### src/rtl/vec_accum_pkg.sv
// rtl/vec_accum_pkg.sv - shared FSM state type and memory read latency for vec_accum
package vec_accum_pkg;

  typedef enum logic [1:0] {
    IDLE  = 2'd0,
    RUN   = 2'd1,
    DRAIN = 2'd2,
    DONE  = 2'd3
  } state_e;

  localparam int RD_LAT = 1;

endpackage

### src/rtl/vec_accum_add.sv
// rtl/vec_accum_add.sv - signed accumulate step; saturates and flags overflow under VEC_ACCUM_SAT_EN
module vec_accum_add #(
  parameter int SIZE_DATA = 16,
  parameter int SIZE_ACC  = 24
) (
  input  logic [SIZE_ACC-1:0]  i_acc,
  input  logic [SIZE_DATA-1:0] i_data,
  output logic [SIZE_ACC-1:0]  o_sum
`ifdef VEC_ACCUM_SAT_EN
  ,
  output logic                 o_ovf
`endif
);

  logic [SIZE_ACC-1:0] ext;
  logic [SIZE_ACC-1:0] raw;

  assign ext = SIZE_ACC'($signed(i_data));
  assign raw = i_acc + ext;

`ifdef VEC_ACCUM_SAT_EN
  logic ovf_pos;
  logic ovf_neg;

  // Two same-sign operands producing an opposite-sign result is a signed overflow.
  assign ovf_pos = !i_acc[SIZE_ACC-1] && !ext[SIZE_ACC-1] &&  raw[SIZE_ACC-1];
  assign ovf_neg =  i_acc[SIZE_ACC-1] &&  ext[SIZE_ACC-1] && !raw[SIZE_ACC-1];
  assign o_ovf   = ovf_pos || ovf_neg;

  always_comb begin
    o_sum = raw;
    if (ovf_pos) begin
      o_sum = {1'b0, {(SIZE_ACC-1){1'b1}}};
    end else if (ovf_neg) begin
      o_sum = {1'b1, {(SIZE_ACC-1){1'b0}}};
    end
  end
`else
  assign o_sum = raw;
`endif

endmodule

### src/rtl/vec_accum.sv
// rtl/vec_accum.sv - turns index beats into memory reads and sums the signed data; VEC_ACCUM_SAT_EN adds saturation and o_ovf
module vec_accum
  import vec_accum_pkg::*;
#(
  parameter int SIZE_ADDR = 8,
  parameter int SIZE_DATA = 16,
  parameter int SIZE_ACC  = 24
) (
  input  logic                 i_clk,
  input  logic                 i_rst_n,
  input  logic                 i_start,
  input  logic                 i_idx_en,
  input  logic [SIZE_ADDR-1:0] i_idx,
  input  logic                 i_idx_last,
  output logic                 o_rd_en,
  output logic [SIZE_ADDR-1:0] o_rd_addr,
  input  logic [SIZE_DATA-1:0] i_rd_data,
  output logic [SIZE_ACC-1:0]  o_sum,
  output logic [SIZE_ADDR:0]   o_count,
  output logic                 o_valid,
`ifdef VEC_ACCUM_SAT_EN
  output logic                 o_ovf,
`endif
  output logic                 o_busy
);

  state_e              state;
  logic                accept;
  logic                last_s1;
  logic [RD_LAT-1:0]   dv_sr;
  logic [RD_LAT-1:0]   last_sr;
  logic                dv;
  logic                dv_last;
  logic [SIZE_ACC-1:0] sum_next;
`ifdef VEC_ACCUM_SAT_EN
  logic                add_ovf;
`endif

  // A beat coinciding with i_start belongs to the aborted pass and is dropped.
  assign accept  = (state == RUN) && i_idx_en && !i_start;
  assign dv      = dv_sr[RD_LAT-1];
  assign dv_last = last_sr[RD_LAT-1];

  always_ff @(posedge i_clk or negedge i_rst_n) begin
    if (!i_rst_n) begin
      o_rd_en   <= 1'b0;
      o_rd_addr <= '0;
      last_s1   <= 1'b0;
    end else if (i_start) begin
      o_rd_en   <= 1'b0;
      last_s1   <= 1'b0;
    end else begin
      o_rd_en <= accept;
      last_s1 <= accept && i_idx_last;
      if (accept) begin
        o_rd_addr <= i_idx;
      end
    end
  end

  always_ff @(posedge i_clk or negedge i_rst_n) begin
    if (!i_rst_n) begin
      dv_sr   <= '0;
      last_sr <= '0;
    end else if (i_start) begin
      dv_sr   <= '0;
      last_sr <= '0;
    end else begin
      dv_sr[0]   <= o_rd_en;
      last_sr[0] <= last_s1;
      for (int i = 1; i < RD_LAT; i++) begin
        dv_sr[i]   <= dv_sr[i-1];
        last_sr[i] <= last_sr[i-1];
      end
    end
  end

  vec_accum_add #(
    .SIZE_DATA (SIZE_DATA),
    .SIZE_ACC  (SIZE_ACC)
  ) u_add (
    .i_acc  (o_sum),
    .i_data (i_rd_data),
`ifdef VEC_ACCUM_SAT_EN
    .o_ovf  (add_ovf),
`endif
    .o_sum  (sum_next)
  );

  always_ff @(posedge i_clk or negedge i_rst_n) begin
    if (!i_rst_n) begin
      o_sum   <= '0;
      o_count <= '0;
`ifdef VEC_ACCUM_SAT_EN
      o_ovf   <= 1'b0;
`endif
    end else if (i_start) begin
      o_sum   <= '0;
      o_count <= '0;
`ifdef VEC_ACCUM_SAT_EN
      o_ovf   <= 1'b0;
`endif
    end else if (dv) begin
      o_sum   <= sum_next;
      o_count <= o_count + (SIZE_ADDR+1)'(1);
`ifdef VEC_ACCUM_SAT_EN
      o_ovf   <= o_ovf || add_ovf;
`endif
    end
  end

  always_ff @(posedge i_clk or negedge i_rst_n) begin
    if (!i_rst_n) begin
      state   <= IDLE;
      o_valid <= 1'b0;
      o_busy  <= 1'b0;
    end else begin
      o_valid <= 1'b0;
      if (i_start) begin
        state  <= RUN;
        o_busy <= 1'b1;
      end else begin
        case (state)
          IDLE:  state <= IDLE;
          RUN:   if (i_idx_en && i_idx_last) state <= DRAIN;
          DRAIN: if (dv && dv_last) begin
                   state   <= DONE;
                   o_valid <= 1'b1;
                   o_busy  <= 1'b0;
                 end
          DONE:  state <= IDLE;
          default: begin
            state  <= IDLE;
            o_busy <= 1'b0;
          end
        endcase
      end
    end
  end

endmodule

### config.mk
export PLATFORM = asap7
export DESIGN_NAME = vec_accum
export DESIGN_NICKNAME = d
export VERILOG_FILES = /design/src/rtl/vec_accum_pkg.sv /design/src/rtl/vec_accum_add.sv /design/src/rtl/vec_accum.sv
export SDC_FILE = /design/constraint.sdc
export NUM_CORES = 1
export LEC_CHECK = 0
export ABC_AREA = 0
export BUFFER_PORTS_ARGS = -buffer_cell BUFx2_ASAP7_75t_R
export CAP_MARGIN = 25
export CORE_ASPECT_RATIO = 0.6
export CORE_MARGIN = 2.5
export CORE_UTILIZATION = 50
export CORNER = TC
export DETAILED_ROUTE_END_ITERATION = 10
export MAX_ROUTING_LAYER = M5
export PLACE_DENSITY = 0.72
export SYNTH_ARGS = -nofsm -noshare
export SYNTH_HDL_FRONTEND = slang
export SYNTH_SLANG_ARGS = --single-unit
### constraint.sdc
# times in ps, capacitances in fF
create_clock -name i_clk -period 410 [get_ports i_clk]
set_input_delay 20.5 -clock i_clk [delete_from_list [all_inputs] [get_ports i_clk]]
set_output_delay 20.5 -clock i_clk [all_outputs]
set_load 3 [all_outputs]
==> results.toml, run 1 <==
[drt]
drc_errors = 0
drt-total-wl_mm = 1.38
dr.pass1.iters = 4
via_count = 4759
post_drt_wl_per_cell_um = 2.11
viasPerCell = 7.28
drt_iter0_markers = 92
drt.antenna.violating_nets = 0

[setup_path]
cp_common_cell = "OA21x2"
slowest_stage = "DFFASRHQNx1"
r2r_setup_slack_ps = 19
max_stage_delay_ps = 68
critPathKind = "register to register"
r2r_start = "o_sum[0]"
path_depth = 11
path_max_fanout = 4
cp-end-kind = "register"
ff2ff_path_depth = 11
critPathTopFamily = "compound AO/OA/AOI/OAI gates"
cp_data_required_time_ps = 469
start_kind = "register"
rr_endpoint = "o_sum[22]"
critPathBufInv = 1
crit_chain = "INVx2 > NAND2x1 > FAx1 > MAJx2 > AO221x1 > AO32x1 > OA21x2 > OA211x2 > OA21x2 > OR4x1 > AND3x2"
cp_data_arrival_time_ps = 449

[layout]
most-common-layout-cells = "BUFx2 (93), INVx1 (52), DFFASRHQNx1 (49), TIEHIx1 (49), AND2x2 (43)"
post-route-util_pct = 60.8
fillers = 642
n_antenna_cell = 0
drive_above_1_share_pct = 41.8
nets = 623
layoutNonFillerInstCount = 654
final_common_cell = "BUFx2"
areaGrowthSynthToFinish_pct = 17.2

[power_and_ir_drop]
p_int_w = 0.000174
power.leakage_nw = 56.8
p_comb_share_pct = 36.7
ir_worst_vdd_v = 0.00156
seq_power_share_pct = 36.4
clockPowerShare_pct = 27.0
swShare_pct = 39.9
power_density_mw_per_mm2 = 4240
power_switching_w = 0.000116

[clock_network]
postCtsSetupBuffers = 0
clock_latency_ps = 61
cts_max_level = 2
cts_buffers = 5
clk_path_buf_depth = 2
cts_root_buffer = "BUFx4"
cts_tree = "built"
clkSinkCount = 49
clkTransAtPathRegs_ps = 31

[placement]
finalWeightedCongestion = 0.609
placedCellCount = 625
place.port_buffers = 72
dpl_worst_slack_ps = 23.7
hpwlAfterDp_mm = 1.04

[die]
io_pins = 73
start_util_pct = 51.9
num_rows = 30
die_h_um = 13.4
fp.coreArea_um2 = 112
die_x_um = 18.9
die_area_um2 = 253

[grt]
grt_pass1_wl_mm = 2.18
grt.overflow.total = 0
grt_pass1_vias = 4255
gr-usage-all-layers_pct = 8.42
grt_max_degree = 50

[status]
outcome = "complete, but fails checks"
violations = "hold timing"

[synthesis]
synth_seq_area_share_pct = 31.9
synth_area_um2 = 58.3
netlist_instances = 464
ys_async_sr_fraction_pct = 100
avgSynthCellArea_um2 = 0.126
ys.flop_type = "DFFASRHQNx1"
ys_warn_count = 1
yosys_register_bits = 49
yosysUniqueCellTypes = 41

[sta]
fin_tns_setup_ps = 0
hold_ws_ps = -1.14
drv_slew = 0
relSlewSlack_pct = 24.8
rsz0062_at_grt = "false"
hold_violations = 5
setup_viol = 0
fmax_mhz = 2560
period_minus_slack_ps = 391
finalWorstSetupSlack_ps = 19.4
fin_skew_ps = 5.45
worstMarginPinSlew_ps = 241
finalCritPeriodShare_pct = 95.3

[hold_path]
min_path_type = "primary input to asynchronous set/reset pin"

[run]
maxCapViolations = 0
[metrics by stage]
step	instance area, um^2	power (W)
floorplan	60.4	0.000186
global placement	66.0	0.000210
detailed placement	66.0	0.000211
CTS	68.3	0.000290
global route	68.3	0.000301
finish	68.3	0.000290
[power by group through the flow]
stage                Clock, W  Combinational [W]  Sequential (W)
CTS                 0.0000785           0.000106        0.000105
global route        0.0000831           0.000112        0.000106
finish              0.0000781           0.000106        0.000105
detailed placement          0           0.000103        0.000108
global placement            0           0.000102        0.000108
floorplan                   0          0.0000803        0.000106
[area by class of cell]
class / instances / area, um^2 / area share, %
flip-flops and latches: 49 / 18.6 / 27.2
multi-input cells: 325 / 34.8 / 50.9
repair buffers: 98 / 7.22 / 10.6
tie cells: 49 / 2.14 / 3.14
inverters: 65 / 3.09 / 4.52
clock buffers: 5 / 0.510 / 0.747
well taps: 60 / 1.75 / 2.56
clock inverters: 3 / 0.262 / 0.384
[kinds of logic after synthesis]
group / count (synthesis) / synth area share [%]
AO/OA/AOI/OAI: 108 / 22.1
adder cells (fa/ha/maj): 6 / 1.48
flip-flops: 49 / 31.9
XOR/XNOR: 26 / 7.18
buffers and inverters: 89 / 8.38
other: 1 / 0.0750
AND/OR/NAND/NOR: 185 / 28.9
[synth_stat cells (10+ instances only)]
cell type	instances	area share, %
INVx1	52	3.9
AND4x1	11	1.9
DFFASRHQNx1	49	32
OR2x2	17	2.6
OAI21x1	16	3.2
NAND2x1	14	2.1
BUFx2	21	2.6
OA211x2	10	2.0
AND3x1	40	6.0
XNOR2x2	21	5.8
AND2x2	43	6.5
OR3x1	34	5.1
OA21x2	15	2.6
INVx2	11	1.1
AO21x1	28	4.2
[layer usage]
| metal | track usage [%] | wire [um] | up-vias |
|---|---|---|---|
| M7 | - | 0 | - |
| M6 | - | 0 | 0 |
| M5 | 1.47 | 55 | 0 |
| M4 | 2.98 | 184 | 49 |
| M3 | 11.4 | 591 | 336 |
| M2 | 15.7 | 547 | 2569 |
| M1 | - | - | 1805 |
[worst max path at each step]
stage	endpoint	from
6_report	o_sum[22]	o_sum[0]
5_1_grt	o_sum[22]	o_sum[0]
4_1_cts	o_sum[22]	o_sum[0]
3_5_place_dp	o_sum[22]	o_sum[0]
3_3_place_gp	o_sum[22]	o_sum[0]
2_1_floorplan	o_sum[22]	o_sum[0]
[registers in the layout, summed over array words and instances (netlist names)]
register and flops:
state 2, o_busy 1, o_valid 1, o_rd_addr 8, dv 1, o_sum 24, last_s1 1, dv_last 1
o_rd_en 1, o_count 9
[worst register-to-register path, stage by stage (launching register included)]
cell and delay (ps):
DFFASRHQNx1 68, INVx2 16, NAND2x1 19, FAx1 28, MAJx2 38, AO221x1 34, AO32x1 36, OA21x2 27
OA211x2 39, OA21x2 29, OR4x1 38, AND3x2 19
[timing repair]
action                     CTS  global route
hold endpoints to repair    14             0
hold buffers                21             0
setup endpoints to repair    0             0
gates resized for setup      0             0
(Power assumes the default switching activity.)
==> run 2: changes to the inputs <==
==> constraint.sdc (replaced) <==
# times in ps, capacitances in fF
create_clock -name i_clk -period 480 [get_ports i_clk]
set_input_delay 24 -clock i_clk [delete_from_list [all_inputs] [get_ports i_clk]]
set_output_delay 24 -clock i_clk [all_outputs]
set_load 3 [all_outputs]
==> results.toml, run 2 (synthesized netlist as in run 1, its figures left out) <==
[status]
outcome = "complete, but fails checks"
violations = "hold timing"

[layout]
largest-register = "o_sum"
largest_reg_flops = 24
final_common_cell = "BUFx2"
areaGrowthSynthToFinish_pct = 17.3
regArea_um2 = 18.6
most-common-layout-cells = "BUFx2 (93), INVx1 (52), DFFASRHQNx1 (49), TIEHIx1 (49), AND2x2 (43)"
fillers = 612
n_antenna_cell = 0
drive_above_1_share_pct = 41.7
largestRegisters = "o_sum x24, o_count x9, o_rd_addr x8"
layoutNonFillerInstCount = 653
nets = 622
fin_area_um2 = 68.4
multiInputGateArea_um2 = 34.8

[drt]
drt_iter0_markers = 130
dr.pass1.iters = 3
drt-total-wl_mm = 1.37
drc_errors = 0
via_count = 4744
drt.antenna.violating_nets = 0
post_drt_wl_per_cell_um = 2.09
viasPerCell = 7.26

[clock_network]
clkSinkCount = 49
clock_latency_ps = 62
cts_tree = "built"
cts_buffers = 5
ctsHoldBuffers = 21
clk_path_buf_depth = 2
cts_root_buffer = "BUFx4"
postCtsSetupBuffers = 0
clkTransAtPathRegs_ps = 33
cts_max_level = 2
postCtsResizedCells = 0

[setup_path]
critPathBufInv = 1
max_stage_delay_ps = 71
critPathTopFamily = "compound AO/OA/AOI/OAI gates"
cp_common_cell = "AO21x1"
cp_data_required_time_ps = 525
path_max_fanout = 4
critPathKind = "register to register"
ff2ff_path_depth = 11
cp_data_arrival_time_ps = 437
crit_chain = "INVx2 > NAND2x1 > FAx1 > MAJx2 > AO221x1 > AO32x1 > OA21x2 > AO21x1 > AO21x1 > AND4x1 > OR4x1"
r2r_start = "o_sum[0]"
start_kind = "register"
r2r_setup_slack_ps = 88
slowest_stage = "DFFASRHQNx1"
cp-end-kind = "register"
rr_endpoint = "o_sum[18]"

[power_and_ir_drop]
ir_worst_vdd_v = 0.00136
power_density_mw_per_mm2 = 3700
power_w = 0.000253
power.leakage_nw = 56.8

[sta]
hold_violations = 1
drv_slew = 0
period_minus_slack_ps = 392
relSlewSlack_pct = 24.7
setup_viol = 0
worstMarginPinSlew_ps = 241
fin_tns_setup_ps = 0
hold_ws_ps = -0.0651
fin_skew_ps = 5.62
rsz0062_at_grt = "false"
finalCritPeriodShare_pct = 81.6
fmax_mhz = 2550
finalWorstSetupSlack_ps = 88.4

[placement]
finalWeightedCongestion = 0.610
placedCellCount = 624
hpwlAfterDp_mm = 1.04
place.port_buffers = 72
dpl_worst_slack_ps = 94.5
placed_cell_area_um2 = 65.9

[die]
fp.coreArea_um2 = 112
die_area_um2 = 253
num_rows = 30
start_util_pct = 51.9
die_h_um = 13.4
io_pins = 73
die_x_um = 18.9

[grt]
grt.overflow.total = 0
grt_pass1_vias = 4292
grt_pass1_wl_mm = 2.14
gr-usage-all-layers_pct = 8.28
grt_max_degree = 50

[run]
maxCapViolations = 0

[hold_path]
min_path_type = "primary input to asynchronous set/reset pin"
[run 2: worst register-to-register path, delay by kind of cell (launching register included)]
kind / cells / stage delay [ps]
buffers and inverters: 1 / 18
flip-flops: 1 / 71
AND/OR/NAND/NOR: 3 / 65
adder cells (fa/ha/maj): 2 / 68
AO/OA/AOI/OAI: 5 / 153
[run 2: power breakdown]
group	total, W	internal, W	switching [W]	leakage [nW]
clock network	0.0000723	0.0000240	0.0000484	1.08
logic	0.0000899	0.0000419	0.0000480	48.4
registers	0.0000903	0.0000841	0.00000619	7.37
[run 2: cell type report]
cell class	count	area share, %
inverters	65	4.52
multi-input cells	325	50.9
tie cells	49	3.14
well taps	60	2.56
clock inverters	3	0.533
clock buffers	5	0.747
repair buffers	97	10.4
flip-flops and latches	49	27.2
[run 2: worst max-delay path by stage]
stage / start / end / slack [ps] / cells after the start
floorplan: o_sum[0] / o_sum[22] / 106 / 11
global placement: o_sum[0] / o_sum[22] / 102 / 11
detailed placement: o_sum[0] / o_sum[22] / 95 / 11
CTS: o_sum[0] / o_sum[22] / 90 / 11
global route: o_sum[0] / o_sum[18] / 74 / 11
finish: o_sum[0] / o_sum[18] / 88 / 11
[run 2: stage by stage]
stage	hold WS (ps)	utilization [%]
floorplan	2.84	-
global placement	48.7	58.7
detailed placement	48.7	58.7
CTS	5.16	60.8
global route	3.04	60.8
finish	-0.0651	60.8
[run 2: layer usage]
layer | vias up | wire length, um | global-route usage (%)
M6 | 0 | 0 | -
M1 | 1804 | - | -
M7 | - | 0 | -
M2 | 2585 | 523 | 14.8
M3 | 307 | 601 | 11.4
M4 | 48 | 181 | 3.15
M5 | 0 | 58 | 1.85
==> run 3: changes to the inputs <==
--- a/config.mk
+++ b/config.mk
@@ -14,7 +14,7 @@
 export CORNER = TC
 export DETAILED_ROUTE_END_ITERATION = 10
 export MAX_ROUTING_LAYER = M5
-export PLACE_DENSITY = 0.72
+export PLACE_DENSITY = 0.75
 export SYNTH_ARGS = -nofsm -noshare
 export SYNTH_HDL_FRONTEND = slang
 export SYNTH_SLANG_ARGS = --single-unit
==> constraint.sdc (replaced) <==
# times in ps, capacitances in fF
create_clock -name i_clk -period 310 [get_ports i_clk]
set_input_delay 15.5 -clock i_clk [delete_from_list [all_inputs] [get_ports i_clk]]
set_output_delay 15.5 -clock i_clk [all_outputs]
set_load 3 [all_outputs]
==> results.toml, run 3 (synthesized netlist as in run 1, its figures left out) <==
[status]
outcome = "complete, but fails checks"
violations = "setup timing"

[drt]
wl_m3_um = 642
viasPerCell = 6.99
drt-total-wl_mm = 1.44
wl_m2_um = 548
via_count = 5019
post_drt_wl_per_cell_um = 2.01
drt_iter0_markers = 97
dr.pass1.iters = 4
drc_errors = 0
route.m4.wl_um = 203
drt.antenna.violating_nets = 0

[setup_path]
critPathKind = "register to register"
rr_endpoint = "o_sum[20]"
start_kind = "register"
cp_data_arrival_time_ps = 432
cp_data_required_time_ps = 367
path_max_fanout = 4
r2r_setup_slack_ps = -65
ff2ff_path_depth = 12
r2r_start = "o_sum[0]"
crit_start = "o_sum[0]"
crit_end = "o_sum[20]"
cp-end-kind = "register"

[layout]
post-route-util_pct = 66.3
regArea_um2 = 18.6
final_common_cell = "BUFx2"
drive_above_1_share_pct = 48.0
fillers = 608
n_antenna_cell = 0
nets = 687
largest-register = "o_sum"
most-common-layout-cells = "BUFx2 (97), BUFx3 (62), INVx1 (52), DFFASRHQNx1 (49), TIEHIx1 (49)"
multiInputGateArea_um2 = 35.1
largest_reg_flops = 24
areaGrowthSynthToFinish_pct = 27.9
largestRegisters = "o_sum x24, o_count x9, o_rd_addr x8"

[sta]
setup_viol = 18
fin_skew_ps = 5.26
hold_violations = 0
finalCritPeriodShare_pct = 121
drv_slew = 0
period_minus_slack_ps = 375
relSlewSlack_pct = 24.4
fmax_mhz = 2670
worstMarginPinSlew_ps = 242
finalWorstSetupSlack_ps = -65.0
rsz0062_at_grt = "true"

[clock_network]
cts_tree = "built"
clock_latency_ps = 61
clkSinkCount = 49
cts_buffers = 5
cts_root_buffer = "BUFx4"
clk_path_buf_depth = 2
clkTransAtPathRegs_ps = 33
cts_max_level = 2

[grt]
gr-usage-all-layers_pct = 8.83
grt_pass1_vias = 4538
grt_max_degree = 50
grt_pass1_wl_mm = 2.28
grt.overflow.total = 0

[power_and_ir_drop]
ir_worst_vdd_v = 0.00241
power.leakage_nw = 68.9
power_density_mw_per_mm2 = 5400

[die]
io_pins = 73
start_util_pct = 51.9
fp.coreArea_um2 = 112
die_h_um = 13.4
die_x_um = 18.9
num_rows = 30
die_area_um2 = 253

[run]
maxCapViolations = 0

[placement]
finalWeightedCongestion = 0.619
place.port_buffers = 72
hpwlAfterDp_mm = 1.10
dpl_worst_slack_ps = -63.9

[hold_path]
min_path_type = "primary input to register"
## run 3: cell types whose count changed in the layout (fill, tap and decap cells not counted), moves of 2 or more
cell / change
BUFx6f: +3
BUFx3: +58
AO22x2: +2
INVx4: +2
AO22x1: -2
BUFx2: +4
## run 3: layout make-up
type / instances / area share, %
timing repair buffer: 162 / 17.3
inverter: 65 / 4.14
tie: 49 / 2.87
multi-input combinational: 325 / 47.0
clock inverter: 3 / 0.704
tap: 60 / 2.35
clock buffer: 5 / 0.684
sequential: 49 / 24.9
## run 3: repair_timing
action,CTS,global route
setup buffers,5,2
setup endpoints to repair,18,18
pin swaps,29,18
hold buffers,24,1
resized for setup,6,1
hold endpoints to repair,21,1
cloned,0,0
## run 3: per-layer routing
layer / global-route usage (%) / vias to the layer above / part of all wire, %
M1: - / 1934 / -
M7: - / - / 0
M5: 1.39 / 0 / 3.2
M4: 3.42 / 52 / 14
M6: - / 0 / 0
M3: 12.5 / 352 / 45
M2: 15.7 / 2681 / 38
## run 3: report_power, final
group,total [W],internal (W),switching (W),leakage (nW)
clock,0.000106,0.0000358,0.0000706,0.978
sequential,0.000137,0.000130,0.00000695,7.37
combinational,0.000159,0.0000771,0.0000815,60.5
total,0.000402,0.000243,0.000159,68.9
## run 3: critical path: stages, from the launching register on
cell and delay [ps]:
DFFASRHQNx1 69, INVx2 17, NAND2x2 11, FAx1 28, MAJx2 33, AO221x1 27
AO32x1 32, OA21x2 32, BUFx3 20, NAND2x1 9, AO21x1 26, OA211x2 36
OR3x1 27
## run 3: through the flow
step | hold slack, ps | total power (W) | cell area (um^2) | std cells | setup TNS (ps)
2_1_floorplan | -5.66 | 0.000246 | 60.4 | 512 | -574
3_3_place_gp | 40.3 | 0.000290 | 70.8 | 678 | -736
3_5_place_dp | 40.4 | 0.000292 | 70.8 | 678 | -791
4_1_cts | 0.789 | 0.000403 | 74.3 | 715 | -777
5_1_grt | 0.341 | 0.000419 | 74.6 | 718 | -957
6_report | 2.25 | 0.000402 | 74.6 | 718 | -805
## run 3: worst min-delay path by stage
stage	slack (ps)	from	cells after the start	endpoint
floorplan	-6	i_rst_n	0	dv
global placement	40	i_idx[5]	2	o_rd_addr[5]
detailed placement	40	i_idx[3]	2	o_rd_addr[3]
CTS	0.8	i_rd_data[4]	4	o_sum[4]
global route	0.3	i_rd_data[10]	4	o_sum[10]
finish	2	i_rd_data[11]	4	o_sum[11]
